<file path="config.mk">
export PLATFORM = ihp-sg13g2
export DESIGN_NAME = vec_stream_ctrl_flat
export DESIGN_NICKNAME = d
export VERILOG_FILES = /design/src/rtl/vec_stream_ctrl_if.sv /design/src/rtl/vec_stream_ctrl.sv /design/src/flat_wrapper.sv
export SDC_FILE = /design/constraint.sdc
export NUM_CORES = 1
export LEC_CHECK = 0
export ABC_CLOCK_PERIOD_IN_PS = 1500
export BUFFER_PORTS_ARGS = -buffer_cell sg13g2_buf_2
export CORE_ASPECT_RATIO = 1.1
export CORE_MARGIN = 22
export CORE_UTILIZATION = 56
export CTS_CLUSTER_DIAMETER = 120
export DETAILED_ROUTE_END_ITERATION = 6
export PLACE_DENSITY_LB_ADDON = 0.25
export SLEW_MARGIN = 20
export SYNTH_ARGS = -nofsm -noshare
export SYNTH_HDL_FRONTEND = slang
export SYNTH_SLANG_ARGS = --single-unit
</file>
<file path="constraint.sdc">
create_clock -name clk -period 1.5 [get_ports clk]
set_clock_uncertainty 0.05 [all_clocks]
set_input_delay 0.075 -clock clk [delete_from_list [all_inputs] [get_ports clk]]
set_output_delay 0.075 -clock clk [all_outputs]
set_load 0.01 [all_outputs]
</file>
<file path="src/rtl/vec_stream_ctrl_if.sv">
`timescale 1ns/1ps
// vec_stream_ctrl_if: run handshake plus BRAM read/write address and enable bundle.
// rd_stride/wr_stride exist only when VEC_STREAM_CTRL_STRIDE_EN is defined.
interface vec_stream_ctrl_if #(
    parameter int ADDR_W = 10,
    parameter int LEN_W  = 10
);
    logic              start;
    logic [LEN_W-1:0]  len;
    logic [ADDR_W-1:0] rd_base;
    logic [ADDR_W-1:0] wr_base;
`ifdef VEC_STREAM_CTRL_STRIDE_EN
    logic [ADDR_W-1:0] rd_stride;
    logic [ADDR_W-1:0] wr_stride;
`endif
    logic              busy;
    logic              done;
    logic              rd_en;
    logic [ADDR_W-1:0] rd_addr;
    logic              wr_en;
    logic [ADDR_W-1:0] wr_addr;

    modport master (
        output start, len, rd_base, wr_base,
`ifdef VEC_STREAM_CTRL_STRIDE_EN
        output rd_stride, wr_stride,
`endif
        input  busy, done, rd_en, rd_addr, wr_en, wr_addr
    );

    modport slave (
        input  start, len, rd_base, wr_base,
`ifdef VEC_STREAM_CTRL_STRIDE_EN
        input  rd_stride, wr_stride,
`endif
        output busy, done, rd_en, rd_addr, wr_en, wr_addr
    );
endinterface

</file>
<file path="src/rtl/vec_stream_ctrl.sv">
`timescale 1ns/1ps
// vec_stream_ctrl: streams element reads from a source region and delayed writes to a destination.
// Define VEC_STREAM_CTRL_STRIDE_EN to add per-run read/write strides (otherwise stride is 1).
module vec_stream_ctrl #(
    parameter int ADDR_W = 10,
    parameter int LEN_W  = 10,
    parameter int RD_LAT = 1
) (
    input  logic             clk,
    input  logic             rst_n,
    vec_stream_ctrl_if.slave bus
);
    typedef enum logic [1:0] {
        S_IDLE,
        S_RUN,
        S_DRAIN,
        S_DONE
    } state_t;

    state_t            r_state;
    logic              r_busy;
    logic              r_done;
    logic              r_rd_en;
    logic [ADDR_W-1:0] r_rd_addr;
    logic [ADDR_W-1:0] r_wr_base;
    logic [LEN_W-1:0]  r_len;
    logic [LEN_W-1:0]  r_k;

    logic              r_wr_en;
    logic [ADDR_W-1:0] r_wr_addr;
    logic [RD_LAT-1:0] r_pipe_vld;
    logic [LEN_W-1:0]  r_pipe_idx [RD_LAT];

    logic [ADDR_W-1:0] w_rs;
    logic [ADDR_W-1:0] w_ws;
    logic [ADDR_W-1:0] w_wr_idx;
    logic [ADDR_W-1:0] w_wr_off;
    logic              w_issue;
    logic [LEN_W-1:0]  w_issue_idx;

`ifdef VEC_STREAM_CTRL_STRIDE_EN
    logic [ADDR_W-1:0] r_rd_stride;
    logic [ADDR_W-1:0] r_wr_stride;

    assign w_rs = r_rd_stride;
    assign w_ws = r_wr_stride;
`else
    assign w_rs = ADDR_W'(1);
    assign w_ws = ADDR_W'(1);
`endif

    // An element is issued on the accepting edge and on every RUN edge until len are out.
    assign w_issue     = ((r_state == S_IDLE) && bus.start && (bus.len != '0)) ||
                         ((r_state == S_RUN) && (r_k != r_len));
    assign w_issue_idx = (r_state == S_IDLE) ? '0 : r_k;

    // Truncating the index first keeps the product modulo 2^ADDR_W, same as the full product.
    assign w_wr_idx = ADDR_W'(r_pipe_idx[RD_LAT-1]);
    assign w_wr_off = w_wr_idx * w_ws;

    always_ff @(posedge clk) begin
        if (!rst_n) begin
            r_state   <= S_IDLE;
            r_busy    <= 1'b0;
            r_done    <= 1'b0;
            r_rd_en   <= 1'b0;
            r_rd_addr <= '0;
            r_wr_base <= '0;
            r_len     <= '0;
            r_k       <= '0;
`ifdef VEC_STREAM_CTRL_STRIDE_EN
            r_rd_stride <= '0;
            r_wr_stride <= '0;
`endif
        end else begin
            r_done  <= 1'b0;
            r_rd_en <= w_issue;
            case (r_state)
                S_IDLE: begin
                    if (bus.start) begin
                        if (bus.len != '0) begin
                            r_state   <= S_RUN;
                            r_busy    <= 1'b1;
                            r_len     <= bus.len;
                            r_k       <= LEN_W'(1);
                            r_rd_addr <= bus.rd_base;
                            r_wr_base <= bus.wr_base;
`ifdef VEC_STREAM_CTRL_STRIDE_EN
                            r_rd_stride <= bus.rd_stride;
                            r_wr_stride <= bus.wr_stride;
`endif
                        end else begin
                            r_state <= S_DONE;
                            r_done  <= 1'b1;
                        end
                    end
                end
                S_RUN: begin
                    if (w_issue) begin
                        r_rd_addr <= r_rd_addr + w_rs;
                        r_k       <= r_k + LEN_W'(1);
                    end else begin
                        r_state <= S_DRAIN;
                    end
                end
                S_DRAIN: begin
                    // Empty pipeline here means the final wr_en is on the bus this cycle.
                    if (r_pipe_vld == '0) begin
                        r_state <= S_DONE;
                        r_busy  <= 1'b0;
                        r_done  <= 1'b1;
                    end
                end
                S_DONE: begin
                    r_state <= S_IDLE;
                end
                default: begin
                    r_state <= S_IDLE;
                end
            endcase
        end
    end

    always_ff @(posedge clk) begin
        if (!rst_n) begin
            r_pipe_vld <= '0;
            r_wr_en    <= 1'b0;
            r_wr_addr  <= '0;
            // NOTE: the index stages are tiny, so they are reset with the valids rather than left as X.
            for (int i = 0; i < RD_LAT; i++) begin
                r_pipe_idx[i] <= '0;
            end
        end else begin
            r_pipe_vld[0] <= w_issue;
            r_pipe_idx[0] <= w_issue_idx;
            for (int i = 1; i < RD_LAT; i++) begin
                r_pipe_vld[i] <= r_pipe_vld[i-1];
                r_pipe_idx[i] <= r_pipe_idx[i-1];
            end
            r_wr_en <= r_pipe_vld[RD_LAT-1];
            if (r_pipe_vld[RD_LAT-1]) begin
                r_wr_addr <= r_wr_base + w_wr_off;
            end
        end
    end

    assign bus.busy    = r_busy;
    assign bus.done    = r_done;
    assign bus.rd_en   = r_rd_en;
    assign bus.rd_addr = r_rd_addr;
    assign bus.wr_en   = r_wr_en;
    assign bus.wr_addr = r_wr_addr;
endmodule
</file>
<file path="src/flat_wrapper.sv">
// flat-port wrapper written by rule: the top's interface ports become plain ports
module vec_stream_ctrl_flat 
#(
    parameter int ADDR_W = 10,
    parameter int LEN_W  = 10,
    parameter int RD_LAT = 1
)
  (clk, rst_n, bus_start, bus_len, bus_rd_base, bus_wr_base, bus_busy, bus_done, bus_rd_en, bus_rd_addr, bus_wr_en, bus_wr_addr);
  vec_stream_ctrl_if #(.ADDR_W(ADDR_W), .LEN_W(LEN_W)) bus_i ();
  input  logic clk;
  input  logic rst_n;
  input wire logic [$bits(bus_i.start)-1:0] bus_start;
  input wire logic [$bits(bus_i.len)-1:0] bus_len;
  input wire logic [$bits(bus_i.rd_base)-1:0] bus_rd_base;
  input wire logic [$bits(bus_i.wr_base)-1:0] bus_wr_base;
  output wire logic [$bits(bus_i.busy)-1:0] bus_busy;
  output wire logic [$bits(bus_i.done)-1:0] bus_done;
  output wire logic [$bits(bus_i.rd_en)-1:0] bus_rd_en;
  output wire logic [$bits(bus_i.rd_addr)-1:0] bus_rd_addr;
  output wire logic [$bits(bus_i.wr_en)-1:0] bus_wr_en;
  output wire logic [$bits(bus_i.wr_addr)-1:0] bus_wr_addr;
  assign bus_i.start = bus_start;
  assign bus_i.len = bus_len;
  assign bus_i.rd_base = bus_rd_base;
  assign bus_i.wr_base = bus_wr_base;
  assign bus_busy = bus_i.busy;
  assign bus_done = bus_i.done;
  assign bus_rd_en = bus_i.rd_en;
  assign bus_rd_addr = bus_i.rd_addr;
  assign bus_wr_en = bus_i.wr_en;
  assign bus_wr_addr = bus_i.wr_addr;
  vec_stream_ctrl #(.ADDR_W(ADDR_W), .LEN_W(LEN_W), .RD_LAT(RD_LAT)) u_core (.clk(clk), .rst_n(rst_n), .bus(bus_i));
endmodule
</file>
[Word-level counts from Yosys, hierarchy flattened]
Memories as Yosys holds them, arrays and structs flattened.
Cells that the tools add are included.
Word-level totals
  memories: 1
  flip-flop bits (word level): 56
  logic and storage cells: 62
  bits in writable memories: 10
  output and inout port bits: 24
Operators by class
  add/sub/neg operators: 3
  reductions and logical operators: 13
  mux-type cells: 26
  equal/unequal tests: 9
Memories
  u_core.r_pipe_idx: depth 1, width 10, read ports 1, clocked after Yosys merged registers in 0, wr ports 1, line vec_stream_ctrl.sv:32  | logic [LEN_W-1:0] r_pipe_idx [RD_LAT];
Operator list (number)
  $mux 10: 8
  $pmux 10 s2: 2
  $add 10x1->10 const B: 2
  $add 10x10->10: 1
  $ne 10x10->1: 1
  $reduce_bool 10->1: 1
  $reduce_or 10->1: 1
  $mux 1: 9
  $mux 2: 4
  $ne 2x2->1 const B: 4
  $pmux 2 s4: 1
  $reduce_and 4->1: 2
  $reduce_and 3->1: 2
  $eq 2x2->1 const B: 2
  $pmux 1 s2: 2
  $reduce_bool 2->1: 2
  $logic_and 1x1->1: 3
  $eq 2x1->1 const B: 1
  $logic_not 2->1: 1
  $ne 2x1->1 const B: 1
  $logic_or 1x1->1: 1

[Logic depth before layout (Yosys ltp)]
Gate-level depths: netlist (run 1).
  depth after elaboration: 6
  depth in mapped cells: 10
  depth with buffers taken out: 7

[Least setup slack after synthesis (run 1)]
OpenSTA, ideal clock, no wires.
  path kind: register to register
  start point: reg u_core.r_k[2]
  end point: reg u_core.r_rd_addr[0] (netlist: u_core.bus.rd_addr[0])
  clock period less this slack: 1.260 ns
  arrival: 1.072 ns
  data required time: 1.312 ns
  stages on the path, launching flop included: 8
  path buffers: 2
  slack: 0.240 ns
  cell sequence: dfrbpq_1 xnor2_1 nand4_1 nor4_2 o21ai_1 buf_4 buf_8 a221oi_1
On the way
  longest elaborated chain between the ends: 5
Ends and longest elaborated chain
  from (decl): line vec_stream_ctrl.sv:27  | logic [LEN_W-1:0] r_k;
  from (signal assigned): line vec_stream_ctrl.sv:101  | r_k <= r_k + LEN_W'(1);
  $ne 10x10->1: line vec_stream_ctrl.sv:54  | ((r_state == S_RUN) && (r_k != r_len));
  $logic_and 1x1->1: line vec_stream_ctrl.sv:54
  $logic_or 1x1->1: line vec_stream_ctrl.sv:53  | assign w_issue = ((r_state == S_IDLE) && bus.start && (bus.len != '0)) ||
  $ne 2x1->1 (no source line)
  $reduce_and 4->1 (no source line)
  to (signal assigned): line vec_stream_ctrl.sv:86  | r_rd_addr <= bus.rd_base;
  to (signal assigned): line vec_stream_ctrl.sv:100  | r_rd_addr <= r_rd_addr + w_rs;
  to (decl): line vec_stream_ctrl.sv:24  | logic [ADDR_W-1:0] r_rd_addr;
Every way passes these cells.
A chain may end at the register's enable or synchronous reset.

[Worst setup path in the final report (run 1)]
  start point: in bus_len[6]
  end point: reg u_core.r_rd_addr[2] (netlist: u_core.bus.rd_addr[2])
On the way
  longest elaborated chain between the ends: 5
  elaborated cells on any way between the ends: 6
  classes of those cells: eq/ne (2); reduce/logical (4)
Ends and longest elaborated chain
  from (decl): line flat_wrapper.sv:13  | input wire logic [$bits(bus_i.len)-1:0] bus_len;
  $reduce_bool 10->1 (*): line vec_stream_ctrl.sv:53, vec_stream_ctrl.sv:81
  $logic_and 1x1->1: line vec_stream_ctrl.sv:53
  $logic_or 1x1->1: line vec_stream_ctrl.sv:53
  $ne 2x1->1 (no source line)
  $reduce_and 4->1 (no source line) (*)
Every way passes the cells marked *; elsewhere a longest branch is shown, timed or not.

==> metrics.csv, run 1 <==
stage;metric;value;unit
outcome;status;finished, violations left;
outcome;violations;max-fanout violations;
clock_network;clkSinkCount;66;
clock_network;cts_root_buf;buf_4;
timing;period_needed;1.407;ns
timing;maxSlewHeadroom;90.08;%
clock_network;cts_tree;built;
grt;grt_pass1_wl;20220;um
clock_network;cts_made_buffers;17;
synth;netlist_instances;398;
worst_setup_path;crit_path_end_kind;flip-flop;
synth;netlist_top_cells_area;dfrbpq_1 51%, nand2_1 8.7%, a21oi_1 6.6%;
floorplan;tap_cells;0;
grt;grt_overflow;0;
worst_setup_path;cp.arrival;1.56;ns
timing;finalHoldViolCount;0;
final_layout;nNetsFinal;623;
floorplan;die_area;22630;um2
pwr;pwr-share-seq;57.6;%
detailed_routing;drt_wl_total;12520;um
timing;rsz0062_at_grt;false;
final_layout;n_fill_cell;508;
synth;synth_comb_area_leader;simple AND/OR/NAND/NOR gates;
worst_setup_path;cpPeakStageDelay;0.36;ns
worst_setup_path;crit_top_cell;o21ai_1;
timing;drv_fanout;1;
worst_setup_path;start_kind;input pin;
pwr;vdd_drop_max;7.373;mV
clock_network;htreeDepth;4;
synth;synth_mux_area_share;0.2862;%
clock_network;clk_pin_slew;0.03;ns
floorplan;num_rows;29;
final_layout;final_cell_mix;76 x nand2_1, 66 x dfrbpq_1, 66 x tiehi;
pwr;p_leak;215.6;nW
synth;synth_compound_area_share;13.53;%
final_layout;area_growth;33.00;%
detailed_routing;drtPass1Iterations;4;
floorplan;pin_count;57;
synth;ys_types;33;
synth;yosys.area_share.simple;23.93;%
placement;portBuffers;56;
worst_setup_path;criticalPathCategory;input pin to flip-flop;
pwr;internal_power;3.624;mW
timing;worst_slew_pin_slew;0.2488;ns
detailed_routing;drtIter0Drc;187;
flow_run;drv_cap;0;
timing;timing.fmax;711.0;MHz
worst_setup_path;crit_chain;dlygate4sd3_1, buf_2, or4_1, nor4_2, nand2b_2, o21ai_1, buf_4, buf_1, o21ai_1, a22oi_1, nor2_1;
synth;synth_top_area_share;51.01;%
pwr;switchingPower;0.9020;mW
placement;place_hpwl;9409;um
floorplan;coreArea;11100;um2
grt;grt_pass1_vias;3196;
floorplan;die_h;155.6;um
timing;fin_tns_setup;0;ns
worst_setup_path;path_delay_family;simple AND/OR/NAND/NOR gates;
floorplan;start_util;57.10;%
pwr;cellPowerDensity;536.8;nW/um2
worst_setup_path;path_buf_inv;4;
worst_setup_path;crit_slowest_cell;dlygate4sd3_1;
synth;yosysWarnings;1;
timing;maxSlewViolCount;0;
worst_setup_path;cp_data_required_time;1.65;ns
clock_network;clk_path_buf_depth;2;
final_layout;final_common_cell;nand2_1;
synth;syn_area;6340;um2
pwr;pwr-share-clk;29.4;%
synth;avgSynthCellArea;15.93;um2
detailed_routing;vias;3256;
synth;synth-main-ff-cell;dfrbpq_1;
worst_setup_path;crit_path_max_fanout;7;
final_layout;antenna_cells;0;
synth;yosysSeqAreaShare;51.01;%
final_layout;final_util;75.94;%
synth;synth_top_area_cell;dfrbpq_1;
hold_path;min_path_type;input pin to flip-flop;
grt;grt_start_max_net_pins;17;
clock_network;clk_latency;0.33;ns
pwr;combPwrFrac;13.0;%
detailed_routing;vias_per_cell;5.409;
pwr;swShare;19.93;%
detailed_routing;ant_nets;0;
placement;gp_congestion;0.5291;
detailed_routing;drc;0;
final_layout;final_layout_size_suffix_gt1_share;14.45;%
synth;synthXorXnorAreaFrac;7.785;%
synth;ys_ff_latch;66;
detailed_routing;drt-wirelength-per-cell;20.80;um
grt;antenna_found_initial;0;
grt;grt_use_total;7.928;%
timing;setup_viol;0;
floorplan;die_w;145.4;um
timing;period_share;93.77;%
cell families (layout without fill, tap and decap cells):
kind of cell / Yosys count / in the layout
AO/OA/AOI/OAI: 90 / 90
other: 1 / 66
AND/OR/NAND/NOR: 179 / 179
multiplexers: 1 / 1
buffers and inverters: 27 / 166
XOR/XNOR: 34 / 34
flip-flops: 66 / 66
power groups by stage:
stage	sequential, mW	clock [mW]	combinational, mW
2_1_floorplan	2.62	0	0.337
3_3_place_gp	2.62	0	0.498
3_5_place_dp	2.63	0	0.512
4_1_cts	2.61	1.36	0.571
5_1_grt	2.62	1.44	0.657
6_report	2.61	1.33	0.589
Yosys cell counts (5+ instances only):
| cell type | instances |
|---|---|
| and2_1 | 13 |
| nor3_1 | 9 |
| xnor2_1 | 24 |
| xor2_1 | 10 |
| dfrbpq_1 | 66 |
| buf_1 | 11 |
| a22oi_1 | 12 |
| nand2_1 | 76 |
| inv_1 | 10 |
| nor2_1 | 36 |
| o21ai_1 | 28 |
| nor2b_1 | 12 |
| a21oi_1 | 46 |
| nand4_1 | 5 |
worst reg2reg max path: stages, from the launching register on:
cell	delay [ns]
dfrbpq_1	0.21
a22oi_1	0.11
o21ai_1	0.17
a21oi_1	0.11
nor4_2	0.17
o21ai_1	0.15
buf_1	0.12
xnor2_1	0.10
o21ai_1	0.09
state kept, by name (all words and copies together), names as in the netlist:
| signal | flops |
|---|---|
| u_core.r_pipe_vld | 1 |
| u_core.bus.wr_addr | 10 |
| u_core.r_len | 10 |
| u_core.r_wr_base | 10 |
| u_core.r_pipe_idx | 10 |
| u_core.bus.busy | 1 |
| u_core.r_k | 10 |
| u_core.bus.rd_addr | 10 |
| u_core.bus.done | 1 |
| u_core.r_state | 2 |
| u_core.bus.wr_en | 1 |
cell type report:
type | count | area (um2) | area share, %
flip-flops and latches | 66 | 3233 | 38.35
multi-input cells | 304 | 2890 | 34.28
repair buffers | 124 | 1299 | 15.41
tie cells | 66 | 479.0 | 5.681
clock buffers | 17 | 391.9 | 4.648
clock inverters | 14 | 76.20 | 0.9038
inverters | 11 | 61.69 | 0.7317
final timing paths:
| path | start | slack [ns] | depth (start not counted) | endpoint |
|---|---|---|---|---|
| max | bus_len[6] | 0.09 | 11 | u_core.bus.rd_addr[2]$_SDFFE_PN0P_ |
| min | bus_rd_base[6] | 0.03 | 5 | u_core.bus.rd_addr[6]$_SDFFE_PN0P_ |
| max reg2reg | u_core.r_wr_base[1]$_SDFFE_PN0P_ | 0.10 | 8 | u_core.bus.wr_addr[8]$_SDFFE_PN0P_ |
| min reg2reg | u_core.bus.wr_addr[7]$_SDFFE_PN0P_ | 0.23 | 2 | u_core.bus.wr_addr[7]$_SDFFE_PN0P_ |
metal layers:
layer,wire length (um),part of all wire (%),GRT usage [%]
Metal5,16,0.13,0
Metal4,541,4.3,0.1045
Metal3,4712,38,10.88
Metal2,7251,58,22.34
stage by stage:
| stage | hold WS (ns) | cell area [um2] | setup WS, ns | power [mW] | cells |
|---|---|---|---|---|---|
| finish | 0.03185 | 8432 | 0.09348 | 4.526 | 602 |
| global placement | 0.1999 | 7419 | 0.08483 | 3.122 | 537 |
| global route | 0.003066 | 8432 | 0.008062 | 4.717 | 602 |
| detailed placement | 0.2041 | 7419 | 0.01680 | 3.141 | 537 |
| CTS | 0.0005568 | 8392 | 0.04473 | 4.536 | 599 |
| floorplan | 0.1067 | 6811 | 0.2405 | 2.962 | 463 |
what timing repair did:
action,CTS,global route
gates cloned,0,0
pin swaps,1,5
setup buffers,1,2
resized for setup,0,3
hold buffers,30,1
endpoints found under the hold margin,38,1
endpoints found under the setup margin,1,11
(Power assumes the default switching activity.)
==> run 2: changes to the inputs <==
--- a/config.mk
+++ b/config.mk
@@ -12,7 +12,7 @@
 export CORE_UTILIZATION = 56
 export CTS_CLUSTER_DIAMETER = 120
 export DETAILED_ROUTE_END_ITERATION = 6
-export PLACE_DENSITY_LB_ADDON = 0.25
+export PLACE_DENSITY = 0.8
 export SLEW_MARGIN = 20
 export SYNTH_ARGS = -nofsm -noshare
 export SYNTH_HDL_FRONTEND = slang
==> run 2 against run 1 <==
The run still ends with max-fanout violations unresolved. Utilization is 0.20 points lower. Sequential power hardly changed. Flip-flop and latch count stayed put. Clock power hardly changed. Die area stayed put. First-iteration DRC count is 8.0% higher. Design area is 0.26% lower. Critical path depth is 3 lower. Global-route usage hardly changed. Maximum frequency is 3.2% lower. Combinational power is 0.7% higher. Critical path type is now flip-flop to flip-flop. Largest power group unchanged. Highest routed layer unchanged.
==> metrics.csv, run 2 (synthesized netlist as in run 1, its figures left out) <==
stage;metric;value;unit;change
outcome;status;finished, violations left;;unchanged
outcome;violations;max-fanout violations;;unchanged
floorplan;start_util;57.10;%;unchanged
clock_network;cts_root_buf;buf_4;;unchanged
placement;gp_congestion;0.5289;;was 0.5291
worst_setup_path;start_kind;flip-flop;;was input pin
timing;maxSlewHeadroom;88.07;%;was 90.08%
timing;finalHoldViolCount;0;;unchanged
worst_setup_path;cp_data_required_time;1.66;ns;was 1.65 ns
pwr;cellPowerDensity;540.2;nW/um2;was 536.8 nW/um2
detailed_routing;drt_wl_total;12680;um;was 12520 um
final_layout;multi_input_area;2887;um2;was 2890 um2
grt;grt_pass1_vias;3225;;was 3196
final_layout;n_fill_cell;506;;was 508
hold_path;min_path_type;input pin to flip-flop;;unchanged
final_layout;final_util;75.75;%;was 75.94%
pwr;p_leak;216.5;nW;was 215.6 nW
clock_network;clk_pin_slew;0.03;ns;about the same
pwr;total_power;4.543;mW;was 4.526 mW
hold_path;min_from;bus_rd_base[6];;unchanged
final_layout;area_growth;32.66;%;was 33.00%
detailed_routing;drtIter0Drc;202;;was 187
detailed_routing;ant_nets;0;;unchanged
worst_setup_path;reg2regPathDepth;8;;unchanged
worst_setup_path;crit_path_max_fanout;6;;was 7
clock_network;clkSinkCount;66;;unchanged
worst_setup_path;crit_path_end_kind;flip-flop;;unchanged
grt;grt_pass1_wl;20190;um;was 20220 um
floorplan;pin_count;57;;unchanged
timing;whs;0.02916;ns;was 0.03185 ns
clock_network;clk_path_buf_depth;2;;unchanged
clock_network;cts_tree;built;;unchanged
clock_network;cts_made_buffers;17;;unchanged
timing;period_needed;1.453;ns;was 1.407 ns
final_layout;nNetsFinal;623;;unchanged
pwr;vdd_drop_max;5.587;mV;was 7.373 mV
timing;period_share;96.88;%;was 93.77%
timing;timing.fmax;688.1;MHz;was 711.0 MHz
grt;grt_start_max_net_pins;17;;unchanged
final_layout;final_common_cell;nand2_1;;unchanged
floorplan;num_rows;29;;unchanged
grt;antenna_found_initial;0;;unchanged
worst_setup_path;criticalPathCategory;flip-flop to flip-flop;;was input pin to flip-flop
worst_setup_path;reg2reg_slack;0.05;ns;was 0.10 ns
detailed_routing;vias_per_cell;5.561;;was 5.409
flow_run;drv_cap;0;;unchanged
detailed_routing;drtPass1Iterations;6;;was 4
floorplan;die_w;145.4;um;unchanged
placement;post-place-ws;-0.01150;ns;was 0.01680 ns
grt;grt_overflow;0;;unchanged
floorplan;coreArea;11100;um2;unchanged
floorplan;tap_cells;0;;unchanged
final_layout;final_layout_size_suffix_gt1_share;13.95;%;was 14.45%
floorplan;die_area;22630;um2;unchanged
grt;grt_use_total;7.893;%;was 7.928%
final_layout;register_area;3237;um2;was 3233 um2
final_layout;final_cell_mix;76 x nand2_1, 66 x tiehi, 64 x dfrbpq_1;;was 76 x nand2_1, 66 x dfrbpq_1, 66 x tiehi
hold_path;min_delay_path_depth;5;;unchanged
timing;rsz0062_at_grt;true;;was false
worst_setup_path;reg2reg_from;u_core.r_k[4]$_SDFFE_PN0P_;;was u_core.r_wr_base[1]$_SDFFE_PN0P_
worst_setup_path;cp.arrival;1.61;ns;was 1.56 ns
timing;drv_fanout;1;;unchanged
placement;place_hpwl;9435;um;was 9409 um
detailed_routing;vias;3348;;was 3256
clock_network;clk_latency;0.33;ns;about the same
final_layout;stdcell_area;8410;um2;was 8432 um2
placement;portBuffers;56;;unchanged
final_layout;antenna_cells;0;;unchanged
timing;setup_ws;0.04676;ns;was 0.09348 ns
floorplan;die_h;155.6;um;unchanged
timing;worst_slew_pin_slew;0.2990;ns;was 0.2488 ns
hold_path;min_to;u_core.bus.rd_addr[6]$_SDFFE_PN0P_;;unchanged
worst_setup_path;rr_endpoint;u_core.bus.rd_addr[1]$_SDFFE_PN0P_;;was u_core.bus.wr_addr[8]$_SDFFE_PN0P_
timing;setup_viol;0;;unchanged
placement;postPlaceCellArea;7388;um2;was 7419 um2
clock_network;htreeDepth;4;;unchanged
detailed_routing;drc;0;;unchanged
detailed_routing;drt-wirelength-per-cell;21.05;um;was 20.80 um
timing;maxSlewViolCount;0;;unchanged
run 2: cell types whose count changed in the layout (fill, tap and decap cells not counted):
cell           previous run  this run
buf_1                    31        36
buf_2                    61        58
dfrbpq_1                 66        64
dfrbpq_2                  0         2
buf_4                     2         1
dlygate4sd3_1            31        30
nor2_1                   35        36
nor2_2                    3         2
run 2: layer usage:
metal   vias up  GRT usage [%]  routed length (um)
Metal3      118          11.03                4964
Metal5        -              0                  25
Metal2     1491          22.07                7189
Metal4        8              0                 496
Metal1     1731              -                   -
run 2: how the worst max path moves through the flow:
stage,start,end,depth (start not counted)
after CTS,u_core.r_k[3]$_SDFFE_PN0P_,u_core.bus.rd_addr[1]$_SDFFE_PN0P_,8
after global placement,u_core.r_k[4]$_SDFFE_PN0P_,u_core.bus.rd_addr[8]$_SDFFE_PN0P_,8
after floorplan,u_core.r_k[2]$_SDFFE_PN0P_,u_core.bus.rd_addr[0]$_SDFFE_PN0P_,7
final,u_core.r_k[4]$_SDFFE_PN0P_,u_core.bus.rd_addr[1]$_SDFFE_PN0P_,8
after global routing,u_core.r_k[4]$_SDFFE_PN0P_,u_core.bus.rd_addr[4]$_SDFFE_PN0P_,9
after detailed placement,u_core.r_k[4]$_SDFFE_PN0P_,u_core.bus.rd_addr[1]$_SDFFE_PN0P_,8
run 2: critical path: stages (launching register included):
cell and delay (ns):
dfrbpq_1 0.22, xnor2_1 0.11, nand4_1 0.16, nor4_2 0.20, o21ai_1 0.18, buf_1 0.17
o21ai_1 0.08, a22oi_1 0.10, nor2_1 0.06
run 2: final cells by class:
type	count	area share (%)
timing repair buffer	124	15.19
inverter	11	0.7335
tie	66	5.696
clock inverter	14	0.9061
clock buffer	17	4.660
multi-input combinational	304	34.33
sequential	66	38.49
run 2: where the power goes:
group	switching (mW)	internal [mW]
sequential	0.0701	2.53
combinational	0.339	0.253
clock	0.514	0.831
run 2: metrics by stage:
step | instances | setup TNS [ns]
floorplan | 463 | 0
CTS | 599 | 0
finish | 602 | 0
global route | 602 | -0.03177
detailed placement | 533 | -0.01150
global placement | 533 | 0
run 2: what timing repair did:
action	4_1_cts	5_1_grt
hold endpoints to repair	36	0
gates resized for setup	0	2
pin swaps	2	5
setup endpoints to repair	2	13
hold buffers	30	0
setup buffers	5	3
==> run 3: changes to the inputs <==
--- a/config.mk
+++ b/config.mk
@@ -9,10 +9,10 @@
 export BUFFER_PORTS_ARGS = -buffer_cell sg13g2_buf_2
 export CORE_ASPECT_RATIO = 1.1
 export CORE_MARGIN = 22
-export CORE_UTILIZATION = 56
+export CORE_UTILIZATION = 45
 export CTS_CLUSTER_DIAMETER = 120
 export DETAILED_ROUTE_END_ITERATION = 6
-export PLACE_DENSITY = 0.8
+export PLACE_DENSITY = 0.67
 export SLEW_MARGIN = 20
 export SYNTH_ARGS = -nofsm -noshare
 export SYNTH_HDL_FRONTEND = slang
==> run 3 against run 2 <==
The flow still finishes with violations (max-fanout violations). Clock power hardly changed. Power hardly changed. Via count is 4.8% lower. Sequential share of layout area is 0.16 points lower. First-iteration DRC count is 28% lower. Critical endpoint is now u_core.r_k[2]$_SDFFE_PN0P_.
==> metrics.csv, run 3 (synthesized netlist as in run 1, its figures left out) <==
stage;metric;value;unit;change
outcome;status;finished, violations left;;unchanged
outcome;violations;max-fanout violations;;unchanged
pwr;pwr-share-clk;29.7;%;was 29.6%
final_layout;antenna_cells;0;;unchanged
clock_network;cts_root_buf;buf_4;;unchanged
placement;gp_congestion;0.5193;;was 0.5289
worst_setup_path;criticalPathCategory;flip-flop to flip-flop;;unchanged
final_layout;final_layout_size_suffix_gt1_share;14.03;%;was 13.95%
pwr;cellPowerDensity;537.9;nW/um2;was 540.2 nW/um2
timing;fin_tns_setup;0;ns;unchanged
floorplan;num_rows;32;;was 29
clock_network;cts_made_buffers;17;;unchanged
clock_network;clk_path_buf_depth;2;;unchanged
floorplan;start_util;46.46;%;was 57.10%
worst_setup_path;crit_path_end_kind;flip-flop;;unchanged
detailed_routing;drtIter0Drc;146;;was 202
placement;place_hpwl;9301;um;was 9435 um
grt;grt_pass1_vias;3222;;was 3225
detailed_routing;vias_per_cell;5.259;;was 5.561
clock_network;clk_pin_slew;0.03;ns;about the same
detailed_routing;vias;3187;;was 3348
grt;grt_use_total;6.599;%;was 7.893%
floorplan;die_w;157.2;um;was 145.4 um
hold_path;min_path_type;input pin to flip-flop;;unchanged
clock_network;cts_tree;built;;unchanged
detailed_routing;drc;0;;unchanged
pwr;p_leak;370.1;nW;was 216.5 nW
worst_setup_path;reg2reg_slack;0.06;ns;was 0.05 ns
timing;maxSlewViolCount;0;;unchanged
pwr;swShare;20.23;%;was 20.33%
worst_setup_path;cp.arrival;1.61;ns;about the same
pwr;vdd_drop_max;9.081;mV;was 5.587 mV
floorplan;coreArea;13640;um2;was 11100 um2
floorplan;tap_cells;0;;unchanged
clock_network;clkSinkCount;66;;unchanged
timing;rsz0062_at_grt;true;;unchanged
pwr;pwr-share-seq;57.4;%;was 57.3%
detailed_routing;drtPass1Iterations;4;;was 6
clock_network;clk_latency;0.33;ns;about the same
worst_setup_path;start_kind;flip-flop;;unchanged
final_layout;nNetsFinal;627;;was 623
floorplan;die_h;168.5;um;was 155.6 um
detailed_routing;drt_wl_total;12460;um;was 12680 um
final_layout;final_common_cell;nand2_1;;unchanged
grt;grt.metal3_usage;9.771;%;was 11.03%
pwr;internal_power;3.625;mW;was 3.619 mW
detailed_routing;ant_nets;0;;unchanged
timing;finalHoldViolCount;0;;unchanged
placement;place_inst;536;;was 533
grt;busiest_layer;Metal2;;unchanged
worst_setup_path;cp_data_required_time;1.67;ns;was 1.66 ns
pwr;switchingPower;0.9195;mW;was 0.9236 mW
timing;maxSlewHeadroom;88.89;%;was 88.07%
timing;setup_viol;0;;unchanged
final_layout;area_growth;33.29;%;was 32.66%
placement;portBuffers;56;;unchanged
worst_setup_path;crit_path_max_fanout;6;;unchanged
floorplan;pin_count;57;;unchanged
grt;antenna_found_initial;0;;unchanged
grt;grt_start_max_net_pins;17;;unchanged
timing;period_share;96.24;%;was 96.88%
grt;use_metal4;0;%;unchanged
timing;worst_slew_pin_slew;0.2786;ns;was 0.2990 ns
detailed_routing;drt-wirelength-per-cell;20.56;um;was 21.05 um
clock_network;htreeDepth;4;;unchanged
timing;drv_fanout;1;;unchanged
flow_run;drv_cap;0;;unchanged
timing;timing.fmax;692.7;MHz;was 688.1 MHz
final_layout;stdcell_count;606;;was 602
grt;grt_use_metal2;17.47;%;was 22.07%
grt;grt_pass1_wl;19810;um;was 20190 um
final_layout;final_cell_mix;76 x nand2_1, 66 x tiehi, 63 x dfrbpq_1;;was 76 x nand2_1, 66 x tiehi, 64 x dfrbpq_1
pwr;combPwrFrac;12.9;%;was 13.0%
floorplan;die_area;26480;um2;was 22630 um2
grt;grt_overflow;0;;unchanged
timing;period_needed;1.444;ns;was 1.453 ns
final_layout;n_fill_cell;730;;was 506
## run 3: changes by cell type in the layout (fill, tap and decap cells not counted)
cell and change:
buf_1 +3, dfrbpq_1 -1, dfrbpq_2 +1, dlygate4sd3_1 +1
## run 3: what timing repair did
action	CTS	global route
gates resized for setup	0	3
hold endpoints to repair	36	0
hold buffers	31	0
setup buffers	0	8
setup endpoints to repair	0	16
## run 3: critical path: stages, from the launching register on
cell and delay, ns:
dfrbpq_1 0.24, xnor2_1 0.12, nand4_1 0.12, nor4_2 0.26
nor2_2 0.14, buf_1 0.13, nand3_1 0.09, xor2_1 0.13
nor2_1 0.05
## run 3: layer usage
metal / wire (um) / vias up
Metal3: 5099 / 79
Metal5: 0 / -
Metal4: 342 / 0
Metal2: 7015 / 1367
Metal1: - / 1741
## run 3: worst paths after layout
kind | startpoint | end | cells after the start
setup / recovery | u_core.r_k[0]$_SDFFE_PN0P_ | u_core.r_k[2]$_SDFFE_PN0P_ | 8
hold / removal | bus_rd_base[6] | u_core.bus.rd_addr[6]$_SDFFE_PN0P_ | 5
setup reg to reg | u_core.r_k[0]$_SDFFE_PN0P_ | u_core.r_k[2]$_SDFFE_PN0P_ | 8
hold reg to reg | u_core.bus.wr_addr[8]$_SDFFE_PN0P_ | u_core.bus.wr_addr[8]$_SDFFE_PN0P_ | 2
## run 3: power groups by stage
stage               clock [mW]  combinational (mW)  sequential (mW)
global route              1.44               0.654             2.62
finish                    1.35               0.588             2.61
floorplan                    0               0.337             2.62
global placement             0               0.503             2.63
CTS                       1.37               0.561             2.61
detailed placement           0               0.509             2.63
## run 3: cell type report
cell class / instances / area [um2] / area share (%)
inverters: 11 / 61.69 / 0.7301
multi-input cells: 304 / 2887 / 34.16
clock inverters: 14 / 76.20 / 0.9019
tie cells: 66 / 479.0 / 5.669
flip-flops and latches: 66 / 3239 / 38.33
repair buffers: 128 / 1315 / 15.57
clock buffers: 17 / 391.9 / 4.638
## run 3: metrics by stage
step	hold WS, ns	instance area, um2	utilization [%]	worst slack [ns]	power, mW
floorplan	0.1067	6811	-	0.2405	2.962
global placement	0.1978	7412	54.32	0.06889	3.131
detailed placement	0.2024	7412	54.32	0.02663	3.140
CTS	0.01926	8386	61.46	0.008197	4.541
global route	0.02841	8450	61.93	-0.01881	4.719
finish	0.03580	8450	61.93	0.05644	4.545
